The PDK used here is IHP SG13G2 with a modified .lib file: the timing, capacitance and power values were changed, while the .lef, .gds and wire RC files are unchanged. All results below are for the modified .lib, and differ from what the original PDK gives.

## config.mk

```make
export PLATFORM = ihp-sg13g2
export DESIGN_NAME = axis_tlast_framer_flat
export DESIGN_NICKNAME = d
export VERILOG_FILES = /design/src/rtl/axis_tlast_framer_if.sv /design/src/rtl/axis_tlast_framer.sv /design/src/flat_wrapper.sv
export SDC_FILE = /design/constraint.sdc
export NUM_CORES = 1
export LEC_CHECK = 0
export ABC_AREA = 1
export BUFFER_PORTS_ARGS = -buffer_cell sg13g2_buf_2
export CAP_MARGIN = 15
export CORE_MARGIN = 20
export CORE_UTILIZATION = 45
export DETAILED_ROUTE_END_ITERATION = 10
export LIB_FILES = /design/modified/sg13g2_stdcell_typ_1p20V_25C.lib
export PLACE_DENSITY = 0.7
export SLEW_MARGIN = 20
export SYNTH_ARGS = -nofsm -noshare
export SYNTH_HDL_FRONTEND = slang
export SYNTH_SLANG_ARGS = --single-unit
```

## constraint.sdc

```tcl
create_clock -name aclk -period 3.1 [get_ports aclk]
set_input_delay 0.62 -clock aclk [delete_from_list [all_inputs] [get_ports aclk]]
set_output_delay 0.62 -clock aclk [all_outputs]
set_load 0.1 [all_outputs]
```

## src/rtl/axis_tlast_framer_if.sv

```systemverilog
// axis_tlast_framer_if: AXI4-Stream beat bundle used for the framer's input and output ports.
interface axis_tlast_framer_if #(parameter int DATA_WIDTH = 32);
  logic [DATA_WIDTH-1:0] tdata;
  logic                  tvalid;
  logic                  tready;
  logic                  tlast;
  modport master (output tdata, tvalid, tlast, input tready);
  modport slave  (input tdata, tvalid, output tready);
endinterface

```

## src/rtl/axis_tlast_framer.sv

```systemverilog
// axis_tlast_framer: inserts TLAST by data match, beat count or force pulse, with registered output.
// AXIS_TLAST_FRAMER_SKID_EN selects a skid-buffered output with registered s_tready.
module axis_tlast_framer #(
  parameter int DATA_WIDTH = 32,
  parameter int LEN_WIDTH  = 16
) (
  input  logic                  aclk,
  input  logic                  aresetn,
  input  logic [1:0]            cfg_mode,
  input  logic [DATA_WIDTH-1:0] cfg_cmp_value,
  input  logic [DATA_WIDTH-1:0] cfg_cmp_mask,
  input  logic [LEN_WIDTH-1:0]  cfg_frame_len,
  input  logic                  force_last,
  axis_tlast_framer_if.slave    s,
  axis_tlast_framer_if.master   m,
  output logic [31:0]           frame_count,
  output logic                  frame_active
);
  localparam logic [LEN_WIDTH-1:0] ONE = LEN_WIDTH'(1);

  logic [1:0]            mode_q, mode_d;
  logic [DATA_WIDTH-1:0] val_q, val_d, mask_q, mask_d;
  logic [LEN_WIDTH-1:0]  len_q, len_d, beat_cnt_q, beat_cnt_d, eff_len;
  logic                  force_q, force_d, active_q, active_d;
  logic [31:0]           fc_q, fc_d;
  logic                  out_valid_q, out_valid_d, out_last_q, out_last_d;
  logic [DATA_WIDTH-1:0] out_data_q, out_data_d;
  logic                  accept, first, in_last, is_match, cnt_hit;

  // The first beat of a frame is judged against the live cfg it is about to latch.
  always_comb begin
    accept     = s.tvalid && s.tready;
    first      = !active_q;
    mode_d     = (accept && first) ? cfg_mode : mode_q;
    val_d      = (accept && first) ? cfg_cmp_value : val_q;
    mask_d     = (accept && first) ? cfg_cmp_mask : mask_q;
    len_d      = (accept && first) ? cfg_frame_len : len_q;
    eff_len    = (len_d == '0) ? ONE : len_d;
    is_match   = (s.tdata & mask_d) == val_d;
    cnt_hit    = beat_cnt_q == eff_len - ONE;
    in_last    = force_q || force_last || (mode_d[0] && is_match) || (mode_d[1] && cnt_hit);
    beat_cnt_d = accept ? (in_last ? '0 : beat_cnt_q + ONE) : beat_cnt_q;
    force_d    = (accept && in_last) ? 1'b0 : (force_q || force_last);
    active_d   = accept ? !in_last : active_q;
    fc_d       = (m.tvalid && m.tready && m.tlast) ? fc_q + 32'd1 : fc_q;
  end

  always_ff @(posedge aclk) begin
    if (!aresetn) begin
      mode_q      <= '0;
      val_q       <= '0;
      mask_q      <= '0;
      len_q       <= '0;
      beat_cnt_q  <= '0;
      force_q     <= 1'b0;
      active_q    <= 1'b0;
      fc_q        <= '0;
      out_valid_q <= 1'b0;
      out_last_q  <= 1'b0;
      out_data_q  <= '0;
    end else begin
      mode_q      <= mode_d;
      val_q       <= val_d;
      mask_q      <= mask_d;
      len_q       <= len_d;
      beat_cnt_q  <= beat_cnt_d;
      force_q     <= force_d;
      active_q    <= active_d;
      fc_q        <= fc_d;
      out_valid_q <= out_valid_d;
      out_last_q  <= out_last_d;
      out_data_q  <= out_data_d;
    end
  end

`ifdef AXIS_TLAST_FRAMER_SKID_EN
  logic                  skid_valid_q, skid_valid_d, skid_last_q, skid_last_d, s_rdy_q, s_rdy_d;
  logic [DATA_WIDTH-1:0] skid_data_q, skid_data_d;
  logic                  out_ready, to_skid;

  // A beat accepted while the output stalls parks in the skid entry; ready drops until it drains.
  always_comb begin
    out_ready    = m.tready || !out_valid_q;
    to_skid      = accept && !out_ready;
    out_valid_d  = out_ready ? (skid_valid_q || accept) : out_valid_q;
    out_data_d   = (skid_valid_q && out_ready) ? skid_data_q : (accept && out_ready) ? s.tdata : out_data_q;
    out_last_d   = (skid_valid_q && out_ready) ? skid_last_q : (accept && out_ready) ? in_last : out_last_q;
    skid_valid_d = to_skid || (skid_valid_q && !out_ready);
    skid_data_d  = to_skid ? s.tdata : skid_data_q;
    skid_last_d  = to_skid ? in_last : skid_last_q;
    s_rdy_d      = !skid_valid_d;
  end

  always_ff @(posedge aclk) begin
    if (!aresetn) begin
      skid_valid_q <= 1'b0;
      skid_last_q  <= 1'b0;
      skid_data_q  <= '0;
      s_rdy_q      <= 1'b0;
    end else begin
      skid_valid_q <= skid_valid_d;
      skid_last_q  <= skid_last_d;
      skid_data_q  <= skid_data_d;
      s_rdy_q      <= s_rdy_d;
    end
  end

  assign s.tready = s_rdy_q;
`else
  logic rdy_q;

  always_comb begin
    out_valid_d = s.tready ? accept : out_valid_q;
    out_data_d  = accept ? s.tdata : out_data_q;
    out_last_d  = accept ? in_last : out_last_q;
  end

  always_ff @(posedge aclk) begin
    if (!aresetn) rdy_q <= 1'b0;
    else          rdy_q <= 1'b1;
  end

  assign s.tready = rdy_q && (m.tready || !out_valid_q);
`endif

  assign m.tvalid     = out_valid_q;
  assign m.tdata      = out_data_q;
  assign m.tlast      = out_last_q;
  assign frame_count  = fc_q;
  assign frame_active = active_q;
endmodule
```

## src/flat_wrapper.sv

```systemverilog
// flat-port wrapper written by rule: the top's interface ports become plain ports
module axis_tlast_framer_flat 
#(
  parameter int DATA_WIDTH = 32,
  parameter int LEN_WIDTH  = 16
)
  (aclk, aresetn, cfg_mode, cfg_cmp_value, cfg_cmp_mask, cfg_frame_len, force_last, frame_count, frame_active, s_tdata, s_tvalid, s_tready, m_tdata, m_tvalid, m_tlast, m_tready);
  axis_tlast_framer_if #(.DATA_WIDTH(DATA_WIDTH)) s_i ();
  axis_tlast_framer_if #(.DATA_WIDTH(DATA_WIDTH)) m_i ();
  input  logic aclk;
  input  logic aresetn;
  input  logic [1:0] cfg_mode;
  input  logic [DATA_WIDTH-1:0] cfg_cmp_value;
  input  logic [DATA_WIDTH-1:0] cfg_cmp_mask;
  input  logic [LEN_WIDTH-1:0] cfg_frame_len;
  input  logic force_last;
  output logic [31:0] frame_count;
  output logic frame_active;
  input wire logic [$bits(s_i.tdata)-1:0] s_tdata;
  input wire logic [$bits(s_i.tvalid)-1:0] s_tvalid;
  output wire logic [$bits(s_i.tready)-1:0] s_tready;
  output wire logic [$bits(m_i.tdata)-1:0] m_tdata;
  output wire logic [$bits(m_i.tvalid)-1:0] m_tvalid;
  output wire logic [$bits(m_i.tlast)-1:0] m_tlast;
  input wire logic [$bits(m_i.tready)-1:0] m_tready;
  assign s_i.tdata = s_tdata;
  assign s_i.tvalid = s_tvalid;
  assign s_tready = s_i.tready;
  assign m_tdata = m_i.tdata;
  assign m_tvalid = m_i.tvalid;
  assign m_tlast = m_i.tlast;
  assign m_i.tready = m_tready;
  axis_tlast_framer #(.DATA_WIDTH(DATA_WIDTH), .LEN_WIDTH(LEN_WIDTH)) u_core (.aclk(aclk), .aresetn(aresetn), .cfg_mode(cfg_mode), .cfg_cmp_value(cfg_cmp_value), .cfg_cmp_mask(cfg_cmp_mask), .cfg_frame_len(cfg_frame_len), .force_last(force_last), .s(s_i), .m(m_i), .frame_count(frame_count), .frame_active(frame_active));
endmodule
```

## ihp-sg13g2_excerpts/config.mk

```make
# Some lines of ihp-sg13g2/config.mk
# A value set with ?= is a default, which the design's own settings replace.
export DONT_USE_CELLS += \
sg13g2_lgcp_1 \
sg13g2_sighold \
sg13g2_slgcp_1 \
sg13g2_dfrbp_2
export IO_PLACER_V ?= Metal2
export IO_PLACER_H ?= Metal3
export MIN_ROUTING_LAYER    ?= Metal2
export MAX_ROUTING_LAYER    ?= Metal5
```

## ihp-sg13g2_excerpts/tech.lef

```lef
# Some lines of ihp-sg13g2/lef/sg13g2_tech.lef
LAYER Metal1
  TYPE ROUTING ;
  DIRECTION HORIZONTAL ;
  PITCH 0.42 ;
  WIDTH 0.16 ;
END Metal1
LAYER Metal2
  TYPE ROUTING ;
  DIRECTION VERTICAL ;
  PITCH 0.48 ;
  WIDTH 0.20 ;
END Metal2
LAYER Metal3
  TYPE ROUTING ;
  DIRECTION HORIZONTAL ;
  PITCH 0.42 ;
  WIDTH 0.20 ;
END Metal3
LAYER Metal4
  TYPE ROUTING ;
  DIRECTION VERTICAL ;
  PITCH 0.48 ;
  WIDTH 0.20 ;
END Metal4
LAYER Metal5
  TYPE ROUTING ;
  DIRECTION HORIZONTAL ;
  PITCH 0.42 ;
  WIDTH 0.20 ;
END Metal5
# Some lines of ihp-sg13g2/lef/sg13g2_stdcell.lef
SITE CoreSite
  CLASS CORE ;
  SIZE 0.48 BY 3.78 ;
END CoreSite
```

## ihp-sg13g2_excerpts/setRC.tcl

```tcl
# Some lines of ihp-sg13g2/setRC.tcl
# kohm/um and pF/um, for estimates until the routed wires are extracted.
set_layer_rc -layer Metal2 -resistance 2.53519E-03 -capacitance 1.69121E-04
set_layer_rc -layer Metal3 -resistance 1.54329E-03 -capacitance 1.82832E-04
set_layer_rc -layer Metal4 -resistance 6.31424E-04 -capacitance 1.66454E-04
set_layer_rc -layer Metal5 -resistance 6.84051E-04 -capacitance 8.57431E-05
set_wire_rc -signal -resistance 2.07259E-03 -capacitance 1.73072E-04
set_wire_rc -clock -resistance 2.48603E-03 -capacitance 1.44812E-04
```

## ihp-sg13g2_excerpts/modified/cells.lib

```liberty
/* Modified .lib (not the original IHP SG13G2 values) */
/* Excerpt of the modified library that the flow read. Cells: for some kinds of gate, the type with
   the most instances after synthesis of run 1. It also covers part of the worst setup path after
   synthesis of run 1. Delay tables are given for some arcs of that path, cut to the rows and
   columns near its slews and loads. Where several tables fit an arc's edges, the slowest sets its
   delay; tables that set no delay on this path are left out. The other tables are samples, cut to
   their first index points. Other cells, attributes and tables are omitted. */
/* /design/modified/sg13g2_stdcell_typ_1p20V_25C.lib (modified) */
library (sg13g2_stdcell_typ_1p20V_25C) {
  delay_model : table_lookup;
  capacitive_load_unit (1,pf);
  leakage_power_unit : "1pW";
  time_unit : "1ns";
  voltage_unit : "1V";
  input_threshold_pct_fall : 50;
  input_threshold_pct_rise : 50;
  nom_voltage : 1.2;
  output_threshold_pct_fall : 50;
  output_threshold_pct_rise : 50;
  slew_lower_threshold_pct_fall : 20;
  slew_lower_threshold_pct_rise : 20;
  slew_upper_threshold_pct_fall : 80;
  slew_upper_threshold_pct_rise : 80;
  power_lut_template (POWER_7x7ds1) {
    variable_1 : input_transition_time;
    variable_2 : total_output_net_capacitance;
  }
  lu_table_template (TIMING_DELAY_7x7ds1) {
    variable_1 : input_net_transition;
    variable_2 : total_output_net_capacitance;
  }
  power_lut_template (passive_POWER_7x1ds1) {
    variable_1 : input_transition_time;
  }
  cell (sg13g2_a21oi_1) {
    area : 9.072;
    cell_leakage_power : 111.043;
    pin (Y) {
      direction : "output";
      function : "!((A1*A2)+B1)";
      max_capacitance : 0.3;
    }
    pin (A1) {
      direction : "input";
      capacitance : 0.00265225;
    }
    pin (A2) {
      direction : "input";
      capacitance : 0.00268355;
    }
    pin (B1) {
      direction : "input";
      capacitance : 0.0025329;
    }
  }
  cell (sg13g2_a21oi_2) {
    area : 14.5152;
    pin (Y) {
      direction : "output";
      function : "!((A1*A2)+B1)";
      max_capacitance : 0.6;
      timing () {
        related_pin : "A1";
        timing_sense : negative_unate;
        timing_type : combinational;
        cell_rise (TIMING_DELAY_7x7ds1) {
          index_1 ("0.0186, 0.0966, 0.174");
          index_2 ("0.078, 0.1296, 0.216");
          values ( \
            "0.252862, 0.393433, 0.628492", \
            "0.283725, 0.424626, 0.660291", \
            "0.310301, 0.451447, 0.687234" \
          );
        }
      }
    }
    pin (A1) {
      direction : "input";
      capacitance : 0.00511548;
    }
    pin (A2) {
      direction : "input";
      capacitance : 0.00535065;
    }
    pin (B1) {
      direction : "input";
      capacitance : 0.0049633;
    }
  }
  cell (sg13g2_and2_1) {
    area : 9.072;
    cell_leakage_power : 240.818;
    pin (X) {
      direction : "output";
      function : "(A*B)";
      max_capacitance : 0.3;
      timing () {
        related_pin : "A";
        timing_sense : positive_unate;
        timing_type : combinational;
        cell_rise (TIMING_DELAY_7x7ds1) {
          index_1 ("0.0186, 0.0966, 0.174");
          index_2 ("0.001, 0.0234");
          values ( \
            "0.0629826, 0.128328", \
            "0.0935628, 0.159833", \
            "0.11363, 0.180685" \
          );
        }
      }
    }
    pin (A) {
      direction : "input";
      capacitance : 0.00226288;
    }
    pin (B) {
      direction : "input";
      capacitance : 0.00225715;
    }
  }
  cell (sg13g2_buf_1) {
    area : 7.2576;
    cell_leakage_power : 162.166;
    pin (X) {
      direction : "output";
      function : "A";
      max_capacitance : 0.3;
    }
    pin (A) {
      direction : "input";
      capacitance : 0.00187861;
    }
  }
  cell (sg13g2_buf_4) {
    area : 14.5152;
    pin (X) {
      direction : "output";
      function : "A";
      max_capacitance : 1.2;
      timing () {
        related_pin : "A";
        timing_sense : positive_unate;
        timing_type : combinational;
        cell_fall (TIMING_DELAY_7x7ds1) {
          index_1 ("0.0186, 0.0966, 0.174");
          index_2 ("0.001, 0.0936");
          values ( \
            "0.0474579, 0.096251", \
            "0.0758823, 0.125442", \
            "0.094639, 0.145784" \
          );
        }
      }
    }
    pin (A) {
      direction : "input";
      capacitance : 0.00307278;
    }
  }
  cell (sg13g2_dfrbpq_1) {
    area : 48.9888;
    cell_leakage_power : 765.774;
    pin (Q) {
      direction : "output";
      function : "IQ";
      max_capacitance : 0.3;
      timing () {
        related_pin : "CLK";
        timing_sense : non_unate;
        timing_type : rising_edge;
        cell_rise (TIMING_DELAY_7x7ds1) {
          index_1 ("0.0186, 0.0966, 0.174");
          index_2 ("0.001, 0.0234, 0.039");
          values ( \
            "0.157875, 0.223772, 0.267521", \
            "0.195822, 0.262299, 0.306165", \
            "0.221748, 0.288102, 0.331958" \
          );
        }
      }
    }
    pin (CLK) {
      direction : "input";
      capacitance : 0.00271429;
      internal_power () {
        rise_power (passive_POWER_7x1ds1) {
          index_1 ("0.0186, 0.0966");
          values ( \
            "0.00773276, 0.00746235" \
          );
        }
      }
    }
    pin (D) {
      direction : "input";
      capacitance : 0.00139123;
    }
    pin (RESET_B) {
      direction : "input";
      capacitance : 0.00498493;
    }
    ff (IQ,IQN) {
      clear : "RESET_B'";
      clocked_on : "CLK";
      next_state : "D";
    }
  }
  cell (sg13g2_inv_1) {
    area : 5.4432;
    cell_leakage_power : 93.8748;
    pin (Y) {
      direction : "output";
      function : "!(A)";
      max_capacitance : 0.3;
    }
    pin (A) {
      direction : "input";
      capacitance : 0.00321154;
    }
  }
  cell (sg13g2_inv_4) {
    area : 10.8864;
    pin (Y) {
      direction : "output";
      function : "!(A)";
      max_capacitance : 1.2;
      timing () {
        related_pin : "A";
        timing_sense : negative_unate;
        timing_type : combinational;
        cell_fall (TIMING_DELAY_7x7ds1) {
          index_1 ("0.0186, 0.0966, 0.174");
          index_2 ("0.001, 0.0936");
          values ( \
            "0.0208187, 0.0923063", \
            "0.0409348, 0.150627", \
            "0.0511154, 0.194083" \
          );
        }
      }
    }
    pin (A) {
      direction : "input";
      capacitance : 0.0125676;
    }
  }
  cell (sg13g2_mux2_1) {
    area : 18.144;
    cell_leakage_power : 448.337;
    pin (X) {
      direction : "output";
      function : "(!S*A0)+(S*A1)";
      max_capacitance : 0.3;
      timing () {
        related_pin : "A0";
        timing_sense : positive_unate;
        timing_type : combinational;
        cell_rise (TIMING_DELAY_7x7ds1) {
          index_1 ("0.0186, 0.0966, 0.174");
          index_2 ("0.001, 0.0234, 0.039");
          values ( \
            "0.0653205, 0.123709, 0.160411", \
            "0.0946831, 0.153347, 0.190128", \
            "0.114664, 0.174066, 0.210966" \
          );
        }
      }
    }
    pin (A0) {
      direction : "input";
      capacitance : 0.00330885;
    }
    pin (A1) {
      direction : "input";
      capacitance : 0.00343269;
    }
    pin (S) {
      direction : "input";
      capacitance : 0.00600987;
    }
  }
  cell (sg13g2_nand2_2) {
    area : 10.8864;
    pin (Y) {
      direction : "output";
      function : "!(A*B)";
      max_capacitance : 0.6;
      timing () {
        related_pin : "B";
        timing_sense : negative_unate;
        timing_type : combinational;
        cell_rise (TIMING_DELAY_7x7ds1) {
          index_1 ("0.0186, 0.0966");
          index_2 ("0.001, 0.0468");
          values ( \
            "0.0243666, 0.0894215", \
            "0.048285, 0.132169" \
          );
        }
      }
    }
    pin (A) {
      direction : "input";
      capacitance : 0.00570345;
    }
    pin (B) {
      direction : "input";
      capacitance : 0.00582739;
    }
  }
  cell (sg13g2_nand2b_1) {
    area : 9.072;
    cell_leakage_power : 115.756;
    pin (Y) {
      direction : "output";
      function : "!(!A_N*B)";
      max_capacitance : 0.3;
    }
    pin (A_N) {
      direction : "input";
      capacitance : 0.00228702;
    }
    pin (B) {
      direction : "input";
      capacitance : 0.00308588;
    }
  }
  cell (sg13g2_nor2_1) {
    area : 7.2576;
    cell_leakage_power : 136.824;
    pin (Y) {
      direction : "output";
      function : "!(A+B)";
      max_capacitance : 0.3;
      internal_power () {
        related_pin : "B";
        rise_power (POWER_7x7ds1) {
          index_1 ("0.0186, 0.0966");
          index_2 ("0.001, 0.0234");
          values ( \
            "0.00148145, 0.00175854", \
            "0.00142613, 0.00159055" \
          );
        }
      }
    }
    pin (A) {
      direction : "input";
      capacitance : 0.00273661;
    }
    pin (B) {
      direction : "input";
      capacitance : 0.00262715;
    }
  }
  cell (sg13g2_nor2_2) {
    area : 10.8864;
    pin (Y) {
      direction : "output";
      function : "!(A+B)";
      max_capacitance : 0.3;
      timing () {
        related_pin : "B";
        timing_sense : negative_unate;
        timing_type : combinational;
        cell_rise (TIMING_DELAY_7x7ds1) {
          index_1 ("0.0186, 0.0966, 0.174");
          index_2 ("0.001, 0.0234");
          values ( \
            "0.0403792, 0.129112", \
            "0.0670604, 0.173215", \
            "0.0807898, 0.210097" \
          );
        }
      }
    }
    pin (A) {
      direction : "input";
      capacitance : 0.00522299;
    }
    pin (B) {
      direction : "input";
      capacitance : 0.00504389;
    }
  }
  cell (sg13g2_o21ai_1) {
    area : 9.072;
    cell_leakage_power : 124.107;
    pin (Y) {
      direction : "output";
      function : "!((A1+A2)*B1)";
      max_capacitance : 0.3;
      timing () {
        related_pin : "A2";
        timing_sense : negative_unate;
        timing_type : combinational;
        cell_rise (TIMING_DELAY_7x7ds1) {
          index_1 ("0.0186, 0.0966, 0.174");
          index_2 ("0.001, 0.0234, 0.039");
          values ( \
            "0.0456174, 0.168764, 0.252514", \
            "0.06856, 0.196554, 0.280578", \
            "0.0846628, 0.2237, 0.308066" \
          );
        }
      }
      internal_power () {
        related_pin : "B1";
        rise_power (POWER_7x7ds1) {
          index_1 ("0.0186, 0.0966");
          index_2 ("0.001, 0.0234, 0.039");
          values ( \
            "0.00100116, 0.00130476, 0.00130026", \
            "0.000910496, 0.00116523, 0.00118827" \
          );
        }
      }
    }
    pin (A1) {
      direction : "input";
      capacitance : 0.00296696;
    }
    pin (A2) {
      direction : "input";
      capacitance : 0.00293973;
    }
    pin (B1) {
      direction : "input";
      capacitance : 0.00282447;
    }
  }
  cell (sg13g2_or4_1) {
    area : 14.5152;
    cell_leakage_power : 120.386;
    pin (X) {
      direction : "output";
      function : "(A+B+C+D)";
      max_capacitance : 0.3;
      timing () {
        related_pin : "A";
        timing_sense : positive_unate;
        timing_type : combinational;
        cell_rise (TIMING_DELAY_7x7ds1) {
          index_1 ("0.0186, 0.0966, 0.174");
          index_2 ("0.001, 0.0234");
          values ( \
            "0.05404, 0.109753", \
            "0.088504, 0.144094", \
            "0.112319, 0.168898" \
          );
        }
      }
    }
    pin (A) {
      direction : "input";
      capacitance : 0.00266549;
    }
    pin (B) {
      direction : "input";
      capacitance : 0.00257206;
    }
    pin (C) {
      direction : "input";
      capacitance : 0.00253832;
    }
    pin (D) {
      direction : "input";
      capacitance : 0.00245376;
    }
  }
  cell (sg13g2_tiehi) {
    area : 7.2576;
    cell_leakage_power : 106.261;
    pin (L_HI) {
      direction : "output";
      function : "1";
    }
  }
  cell (sg13g2_xnor2_1) {
    area : 14.5152;
    cell_leakage_power : 334.999;
    pin (Y) {
      direction : "output";
      function : "!(A^B)";
      max_capacitance : 0.3;
      timing () {
        related_pin : "B";
        timing_sense : positive_unate;
        timing_type : combinational;
        when : "A";
        cell_fall (TIMING_DELAY_7x7ds1) {
          index_1 ("0.0186, 0.0966");
          index_2 ("0.001, 0.0234, 0.039");
          values ( \
            "0.0697817, 0.158294, 0.220008", \
            "0.100839, 0.191692, 0.253619" \
          );
        }
      }
    }
    pin (A) {
      direction : "input";
      capacitance : 0.00567801;
    }
    pin (B) {
      direction : "input";
      capacitance : 0.00513919;
    }
  }
}
```

Results with the modified .lib:
; ---- Word-level counts from Yosys, hierarchy flattened
; Index checks and enable logic that the tools add are counted.
[classes]
addsub = 3
multipliers = 0
div = 0
order_cmp = 0
n_eq_ne = 2
shift = 0
muxes = 7
bitwise_logic = 2
n_reduce_logical = 17
[op_table]
columns = op, count
row1 = $mux 32, 2
row2 = $mux 16, 3
row3 = $add 32x1->32 const B, 1
row4 = $and 32x32->32, 1
row5 = $eq 32x32->1, 1
row6 = $add 16x1->16 const B, 1
row7 = $eq 16x16->1, 1
row8 = $logic_not 16->1, 1
row9 = $sub 16x1->16 const B, 1
row10 = $logic_and 1x1->1, 8
row11 = $logic_or 1x1->1, 4
row12 = $logic_not 1->1, 3
row13 = $mux 2, 1
row14 = $reduce_or 2->1, 1
row15 = $mux 1, 1
row16 = $not 1->1, 1
[totals]
regBits = 167
latch_bits = 0
ramBits = 0
mem_bits_ro = 0
inputBits = 119
word_cells = 43
mem_count = 0

; ---- Logic depth before layout (Yosys ltp)
; Gate-level depths: netlist of run 1.
[depth]
depth_word = 14
ltp_mapped = 30
depth_no_buf = 25

; ---- Worst setup path after synthesis of run 1
; No wires, ideal clock.
[synth_path]
kind = input port to flip-flop
from = input m_tready
to = register u_core.beat_cnt_q[13]
arrival_time_ps = 2804
required_time_ps = 2975
path_slack_ps = 171
cell_stages = 28
cell_sequence = inv_4 > a21oi_2 > nand2_2 > buf_4 > nor2_2 > buf_8 > buf_16 > buf_8 > o21ai_1 > nand2_1 > nor2_2 > nand2_2 > o21ai_1 > buf_4 > nor2_2 > nand2_2 > nor2_2 > nand3_1 > nand2b_1 > nand2_1 > xnor2_1 > nor2_2 > nand3_1 > o21ai_1 > nand2_2 > nand2_2 > buf_8 > nor2_2
[synth_between]
elab_chain_cells = 12
[synth_rtl]
columns = element, line
row1 = "start, declared", flat_wrapper.sv:25  ; input wire logic [$bits(m_i.tready)-1:0] m_tready;
row2 = $logic_or 1x1->1 *, axis_tlast_framer.sv:123  ; assign s.tready = rdy_q && (m.tready || !out_valid_q);
row3 = $logic_and 1x1->1 *, axis_tlast_framer.sv:123
row4 = via s_tready, flat_wrapper.sv:21  ; output wire logic [$bits(s_i.tready)-1:0] s_tready;
row5 = $logic_and 1x1->1 *, axis_tlast_framer.sv:32  ; accept = s.tvalid && s.tready;
row6 = $logic_and 1x1->1, --
row7 = $mux 16, axis_tlast_framer.sv:37  ; len_d = (accept && first) ? cfg_frame_len : len_q;
row8 = $logic_not 16->1, axis_tlast_framer.sv:38  ; eff_len = (len_d == '0) ? ONE : len_d;
row9 = $mux 16, axis_tlast_framer.sv:38
row10 = $sub 16x1->16, axis_tlast_framer.sv:40  ; cnt_hit = beat_cnt_q == eff_len - ONE;
row11 = $eq 16x16->1, axis_tlast_framer.sv:40
row12 = $logic_and 1x1->1, axis_tlast_framer.sv:41  ; in_last = force_q || force_last || (mode_d[0] && is_match) || (mode_d[1] && cnt_hit);
row13 = $logic_or 1x1->1, axis_tlast_framer.sv:41
row14 = $mux 16, axis_tlast_framer.sv:42  ; beat_cnt_d = accept ? (in_last ? '0 : beat_cnt_q + ONE) : beat_cnt_q;
row15 = "end signal, assigned", axis_tlast_framer.sv:66  ; beat_cnt_q <= beat_cnt_d;
row16 = "end, declared", axis_tlast_framer.sv:23  ; logic [LEN_WIDTH-1:0] len_q, len_d, beat_cnt_q, beat_cnt_d, eff_len;
; The timed path passes the listed nets; every way through them passes the cells marked *.
; A chain may end at the register's enable or synchronous reset.

; ---- Worst setup path in the final report of run 1
[layout_path]
from = input m_tready
to = register u_core.beat_cnt_q[15]
[layout_between]
elab_chain_cells = 12
[layout_rtl]
columns = element, line
row1 = $logic_or 1x1->1 *, axis_tlast_framer.sv:123
row2 = $logic_and 1x1->1 *, axis_tlast_framer.sv:123
row3 = $logic_and 1x1->1 *, axis_tlast_framer.sv:32
row4 = $logic_and 1x1->1, --
row5 = $mux 16, axis_tlast_framer.sv:37
row6 = $logic_not 16->1, axis_tlast_framer.sv:38
row7 = $mux 16, axis_tlast_framer.sv:38
row8 = $sub 16x1->16, axis_tlast_framer.sv:40
row9 = $eq 16x16->1, axis_tlast_framer.sv:40
row10 = $logic_and 1x1->1, axis_tlast_framer.sv:41
row11 = $logic_or 1x1->1, axis_tlast_framer.sv:41
row12 = $mux 16, axis_tlast_framer.sv:42
; Mark *: on every way between the ends. The rest lies on a longest branch, timed or not.

; ---- The excerpt's cells in the synthesized netlist of run 1
[synth_cells_by_type]
columns = lib_cell, count, area_um2
row1 = dfrbpq_1, 167, 8181.1
row2 = nor2_1, 144, 1045.1
row3 = o21ai_1, 137, 1242.9
row4 = nand2b_1, 101, 916.3
row5 = inv_1, 90, 489.9
row6 = a21oi_1, 57, 517.1
row7 = buf_1, 36, 261.3
row8 = xnor2_1, 34, 493.5
row9 = nor2_2, 21, 228.6
row10 = and2_1, 10, 90.7
row11 = nand2_2, 8, 87.1
row12 = buf_4, 2, 29.0
row13 = mux2_1, 1, 18.1
row14 = a21oi_2, 1, 14.5
row15 = or4_1, 1, 14.5
row16 = inv_4, 1, 10.9
row17 = tiehi, 1, 7.3
row18 = other types (18), 204, 1965.0
row19 = total, 1016, 15612.9

; ---- Worst setup path after synthesis of run 1, arc by arc
; No wires, ideal clock.
[synth_launch]
kind = input port to flip-flop
input_arrival_ns = 0.6200
[synth_arcs]
columns = lib_cell, arc, edge_in_out, in_slew_ns, fanout, load_pF, arc_delay_ns, out_arrival_ns
row1 = inv_4, A to Y, rise to fall, 0.0000, 2, 0.0080, 0.0208, 0.6408
row2 = a21oi_2, A1 to Y, fall to rise, 0.0123, 2, 0.1058, 0.3261, 0.9669
row3 = nand2_2, A to Y, rise to fall, 0.4422, 1, 0.0029, 0.0926, 1.0594
row4 = buf_4, A to X, fall to fall, 0.0764, 8, 0.0208, 0.0791, 1.1385
row5 = nor2_2, B to Y, fall to rise, 0.0248, 1, 0.0072, 0.0675, 1.2060
row6 = buf_8, A to X, rise to rise, 0.1100, 10, 0.0466, 0.0883, 1.2943
row7 = buf_16, A to X, rise to rise, 0.0305, 10, 0.0358, 0.0521, 1.3465
row8 = buf_8, A to X, rise to rise, 0.0178, 10, 0.0271, 0.0499, 1.3964
row9 = o21ai_1, A2 to Y, rise to fall, 0.0204, 3, 0.0117, 0.0664, 1.4628
row10 = nand2_1, A to Y, fall to rise, 0.0679, 1, 0.0052, 0.0500, 1.5127
row11 = nor2_2, B to Y, rise to fall, 0.0404, 1, 0.0056, 0.0415, 1.5542
row12 = nand2_2, B to Y, fall to rise, 0.0344, 1, 0.0031, 0.0324, 1.5866
row13 = [4 not listed], --, --, --, --, --, --, --
row14 = nor2_2, B to Y, fall to rise, 0.0568, 5, 0.0168, 0.1220, 1.9850
row15 = nand3_1, A to Y, rise to fall, 0.1182, 3, 0.0088, 0.1257, 2.1107
row16 = nand2b_1, B to Y, fall to rise, 0.1081, 1, 0.0030, 0.0613, 2.1720
row17 = nand2_1, A to Y, rise to fall, 0.0443, 1, 0.0051, 0.0555, 2.2275
row18 = xnor2_1, B to Y, fall to fall, 0.0453, 1, 0.0053, 0.0974, 2.3249
row19 = nor2_2, A to Y, fall to rise, 0.0544, 2, 0.0063, 0.0868, 2.4117
row20 = nand3_1, B to Y, rise to fall, 0.0651, 1, 0.0028, 0.0791, 2.4909
row21 = o21ai_1, A2 to Y, fall to rise, 0.0573, 1, 0.0058, 0.0839, 2.5748
row22 = nand2_2, A to Y, rise to fall, 0.0764, 2, 0.0085, 0.0616, 2.6364
row23 = nand2_2, A to Y, fall to rise, 0.0471, 7, 0.0234, 0.0633, 2.6997
row24 = buf_8, A to X, rise to rise, 0.0627, 10, 0.0518, 0.0739, 2.7736
row25 = nor2_2, B to Y, rise to fall, 0.0309, 1, 0.0014, 0.0303, 2.8039
[synth_path_end]
arrival_time_ns = 2.8039
required_time_ns = 2.9753
path_slack_ns = 0.1715

Results with the modified .lib:
==> flow_summary.ini, run 1 <==
[timing]
period_share = 0.9131
rsz0062_at_grt = no
worst-slew-pin-transition_ns = 0.2576
drv_fanout = 1
period_minus_slack_ns = 2.831
fmax_ghz = 0.3533
skew_ns = 0.007021
slew_headroom = 0.8973
setup_violations = 0
hold_viol_final = 0
holdWs_ns = 0.2863
maxSlewViolCount = 0
worst_slack_ns = 0.2694
tns_ns = 0

[clock_tree]
cts_htree_levels = 5
numCtsBuffers = 49
cts_resized = 0
postCtsSetupRepairBufs = 0
cts_sinks = 167
cts_buffer_depth = 3
clkTransAtPathRegs_ns = 0.02
postCtsHoldBufs = 0
root_buffer = buf_8
clock_latency_ns = 0.25
cts_tree = done

[floorplanning]
taps = 0
die_h_um = 226.3
ios = 187
core_um2 = 33700
die_x_um = 226.3
start_util = 0.4632
dieArea_um2 = 51200
fp-row-count = 48

[grt]
grt_pass1_wl_mm = 50.39
antenna_found_initial = 0
grt_pass1_vias = 7773
grtUsageTotal = 0.08430
grt_max_degree = 17
overflow = 0

[route]
ant_nets = 0
drt_iter0_drc = 278
via_count = 7339
first_pass_iters = 4
drt-total-wl_mm = 32.41
wl_per_cell_um = 22.09
drc = 0
viasPerCell = 5.003

[logic_synthesis]
synth_area_leaders = dfrbpq_1, o21ai_1, nor2_1, nand2b_1, a21oi_1
synth_area_per_cell_um2 = 15.37
synth_top_area_frac = 0.5240
synth_cells = 1016
yosys.cell_types.count = 35
synth_top_cell_by_area = dfrbpq_1
synth_area_um2 = 15610
ys_seq_area_frac = 0.5240
yosys_register_bits = 167
ys_warn_count = 1

[placed_design]
place.gp.congestion = 0.5406
dpl.hpwl_mm = 26.44
dp_cells = 1411
place_ws_ns = 0.01117
placed_cell_area_um2 = 18690
numPortBuffers = 186

[setup_path]
cp.required_ns = 3.23
path_max_fanout = 8
cp-start-kind = primary input
end_kind = flop
crit_arrival_ns = 2.96
path_class = in -> reg

[power]
p_leak_uw = 1.618
power.density_nw_per_um2 = 240.1
vdd.ir_drop.worst_uv = 5081

[cells_and_area]
final_common_cell = buf_2
drive_above_1_share = 0.1997
finalNetCount = 1581
finalInstanceArea_um2 = 20300
layout_common_cells = buf_2, dfrbpq_1, tiehi, nor2_1, o21ai_1
antenna_cells = 0
syn_to_final_growth_pct = 29.99
stdcell_count = 1467

[job]
drv_cap = 0

[min_path]
hp-class = reg -> reg

[run_status]
violations = fanout limit
status = finished with violations
flip-flops by register name, summed over array words and instances, names as in the netlist:
name                 cells
u_core.rdy_q             1
u_core.val_q            32
u_core.beat_cnt_q       16
u_core.m.tvalid          1
u_core.mask_q           32
u_core.m.tlast           1
u_core.m.tdata          32
u_core.mode_q            2
u_core.force_q           1
u_core.frame_active      1
u_core.len_q            16
u_core.frame_count      32
stage by stage:
stage                       util  power (uW)
after global placement    0.5545        2700
after global routing      0.6022        5066
after CTS                 0.6022        4903
after floorplan                -        2542
after detailed placement  0.5545        2708
final                     0.6022        4872
routing by layer:
metal	part of all wire	GRT usage	vias to the layer above	wire length [um]
Metal3	0.45	0.1373	94	14640
Metal1	-	-	4127	-
Metal5	0	0	-	0
Metal2	0.53	0.2074	3118	17130
Metal4	0.020	0	0	646
cells by family after synthesis:
kind of cell,share of synthesized area
buf+inv,0.06856
compound gates,0.1154
mux,0.001162
xor+xnor,0.03719
flops,0.5240
other cells,0.0004648
simple gates,0.2532
worst paths after layout:
check | depth (start not counted) | startpoint | slack [ns] | endpoint
worst min-delay path | 2 | u_core.m.tdata[30] | 0.29 | u_core.m.tdata[30]
worst max-delay path | 25 | m_tready | 0.27 | u_core.beat_cnt_q[15]
worst min register to register | 2 | u_core.m.tdata[30] | 0.29 | u_core.m.tdata[30]
worst max register to register | 24 | u_core.rdy_q | 0.49 | u_core.beat_cnt_q[15]
synthesized netlist by cell type (all sizes together):
library cell	instances
a21o	1
a21oi	58
a221oi	1
and2	10
and3	3
buf	56
dfrbpq	167
inv	94
mux2	1
nand2	75
nand2b	101
nand3	27
nand3b	3
nand4	14
nor2	165
nor2b	33
nor3	21
nor4	6
o21ai	137
or2	1
or4	1
tiehi	1
xnor2	34
xor2	6
power breakdown:
part / internal [uW] / switching, uW / total [uW]
clock network: 1510 / 663 / 2170
registers: 2140 / 22.9 / 2160
logic: 161 / 377 / 538
critical path, cell delays in order:
cell,delay (ns)
buf_2,0.05
inv_4,0.03
a21oi_2,0.06
nand2_2,0.06
nor2_2,0.17
buf_2,0.13
buf_1,0.11
o21ai_1,0.09
nand2_1,0.06
nor2_2,0.05
nand2_1,0.04
o21ai_1,0.07
nor2_2,0.14
nand2_2,0.08
nor2_2,0.11
nand3_1,0.20
nor2_1,0.16
a21oi_1,0.06
a21oi_1,0.08
nand3_1,0.18
o21ai_1,0.13
nand2_2,0.07
nand2_2,0.05
buf_1,0.09
nor2_1,0.05
cell type report:
class                   instances  area [um2]
clock buffers                  56        1606
tie cells                     167        1212
inverters                      94       522.5
flip-flops and latches        167        8181
multi-input cells             698        6354
fillers                      1862       13410
repair buffers                285        2420
(Power assumes the default switching activity.)
==> run 2, diff against run 1 <==
--- a/config.mk
+++ b/config.mk
@@ -9,10 +9,10 @@
 export BUFFER_PORTS_ARGS = -buffer_cell sg13g2_buf_2
 export CAP_MARGIN = 15
 export CORE_MARGIN = 20
-export CORE_UTILIZATION = 45
+export CORE_UTILIZATION = 55
 export DETAILED_ROUTE_END_ITERATION = 10
 export LIB_FILES = /design/modified/sg13g2_stdcell_typ_1p20V_25C.lib
-export PLACE_DENSITY = 0.7
+export PLACE_DENSITY = 0.83
 export SLEW_MARGIN = 20
 export SYNTH_ARGS = -nofsm -noshare
 export SYNTH_HDL_FRONTEND = slang
Results with the modified .lib:
==> run 2 against run 1 <==
The run still ends with fanout limit unresolved; hold slack gained 0.0026 ns; via count grew 3.5%; first-iteration DRC count grew 40%; clock power is essentially flat; register-to-register slack lost 0.03 ns; sequential power is essentially flat; cell count is essentially flat; clock skew shrank 0.0024 ns; non-clock buffer count grew 1.
==> flow_summary.ini, run 2 (same netlist as run 1, synthesis figures left out) <==
[grt]
grt_max_degree = 17
antenna_found_initial = 0
grtUsageTotal = 0.09878
grt_pass1_wl_mm = 49.17
overflow = 0
grt_pass1_vias = 7718

[clock_tree]
cts_sinks = 167
cts_buffer_depth = 3
postCtsHoldBufs = 0
clkTransAtPathRegs_ns = 0.02
cts_tree = done
root_buffer = buf_8
clock_latency_ns = 0.25
cts_htree_levels = 5
numCtsBuffers = 49

[power]
p_sw_uw = 1073
p_leak_uw = 0.9252
vdd.ir_drop.worst_uv = 2801
p_comb_frac = 0.112
p_seq_frac = 0.443
p_int_uw = 3809
switching_share = 0.2197
clkPwrFrac = 0.445
power.density_nw_per_um2 = 240.4

[floorplanning]
ios = 187
core_um2 = 27310
start_util = 0.5718
dieArea_um2 = 43470
fp-row-count = 43
die_h_um = 208.5
die_x_um = 208.5
taps = 0

[timing]
rsz0062_at_grt = no
maxSlewViolCount = 0
hold_viol_final = 0
fmax_ghz = 0.3483
tns_ns = 0
worst-slew-pin-transition_ns = 0.3357
drv_fanout = 1
skew_ns = 0.004615
setup_violations = 0
slew_headroom = 0.8661
period_minus_slack_ns = 2.871
period_share = 0.9262

[placed_design]
dpl.hpwl_mm = 25.97
placed_cell_area_um2 = 18600
place.gp.congestion = 0.5488
numPortBuffers = 186

[job]
drv_cap = 0

[min_path]
whs_path_depth = 2
hp-class = reg -> reg
hold_end = u_core.m.tdata[24]
worstHoldStart = u_core.m.tdata[24]

[cells_and_area]
final_common_cell = buf_2
antenna_cells = 0
layout_common_cells = buf_2, dfrbpq_1, tiehi, nor2_1, o21ai_1
syn_to_final_growth_pct = 30.06
finalNetCount = 1582
drive_above_1_share = 0.2003
nFillCells = 1255
finalInstanceArea_um2 = 20310

[run_status]
violations = fanout limit
status = finished with violations

[setup_path]
cp_slowest_cell = nand3_1
cp.buffers_inverters = 6
crit_start = m_tready
path_class = in -> reg
max_stage_delay_ns = 0.19
end_kind = flop
cp-start-kind = primary input
worst_path_most_repeated_cell = nor2_2
regToRegStartpoint = u_core.rdy_q
path_max_fanout = 6
r2r_end = u_core.beat_cnt_q[11]
worst-path-stages = 27
crit_arrival_ns = 3.00
cp_top_family = simple AND/OR/NAND/NOR gates
cp.required_ns = 3.23
ff2ff_setup_slack_ns = 0.46
r2r_cells = 26

[route]
ant_nets = 0
first_pass_iters = 4
wl_metal2_mm = 17.39
drt-total-wl_mm = 32.62
viasPerCell = 5.175
dr.max_layer_used = Metal4
via_count = 7597
wl_metal3_mm = 14.25
wl_per_cell_um = 22.22
drt_iter0_drc = 390
wl_metal4_um = 978
drc = 0
[run 2: cell count changes in the layout (fill, tap and decap cells not counted)]
cell | previous run | this run
nor2_2 | 21 | 22
nor2_1 | 144 | 143
buf_1 | 91 | 92
[run 2: how the worst max path moves through the flow]
stage	to
global route	u_core.beat_cnt_q[11]
finish	u_core.beat_cnt_q[11]
CTS	u_core.beat_cnt_q[11]
floorplan	u_core.beat_cnt_q[13]
detailed placement	u_core.beat_cnt_q[11]
global placement	u_core.beat_cnt_q[13]
[run 2: layout make-up]
cell class                      count  area (um2)  area share
Sequential cell                   167        8181      0.4029
Multi-Input combinational cell    698        6358      0.3131
Timing Repair Buffer              286        2428      0.1195
Clock buffer                       56        1606     0.07907
Tie cell                          167        1212     0.05969
Inverter                           94       522.5     0.02573
[run 2: per-layer routing]
metal	vias up	global-route usage
Metal2	3314	0.2484
Metal3	163	0.1555
Metal1	4120	-
Metal5	-	0
Metal4	0	0.001340
[run 2: what timing repair did]
item | 4_1_cts | 5_1_grt
resized for setup | 0 | 3
endpoints found under the setup margin | 0 | 19
setup buffers | 0 | 13
[run 2: worst min-delay path: cells and delay by family (launching register included)]
kind	cells	cell delay, ns
AO/OA/AOI/OAI	1	0.05
buffers and inverters	1	0.04
flip-flops	1	0.17
[run 2: metrics by stage]
stage / setup slack (ns) / cells / total power, uW / util / hold slack (ns)
final: 0.2288 / 1468 / 4883 / 0.7437 / 0.2890
after global routing: 0.01193 / 1468 / 5061 / 0.7437 / 0.3001
after CTS: 0.1016 / 1455 / 4886 / 0.7399 / 0.2905
after detailed placement: -0.1648 / 1399 / 2699 / 0.6811 / 0.2846
after global placement: -0.1297 / 1399 / 2684 / 0.6811 / 0.2810
after floorplan: 0.1715 / 1182 / 2542 / - / 0.2983
[run 2: power groups by stage]
stage / registers (uW) / logic, uW / clock network [uW]
2_1_floorplan: 2270 / 272 / 0
3_3_place_gp: 2170 / 513 / 0
3_5_place_dp: 2170 / 525 / 0
4_1_cts: 2160 / 531 / 2190
5_1_grt: 2170 / 603 / 2290
6_report: 2160 / 547 / 2170
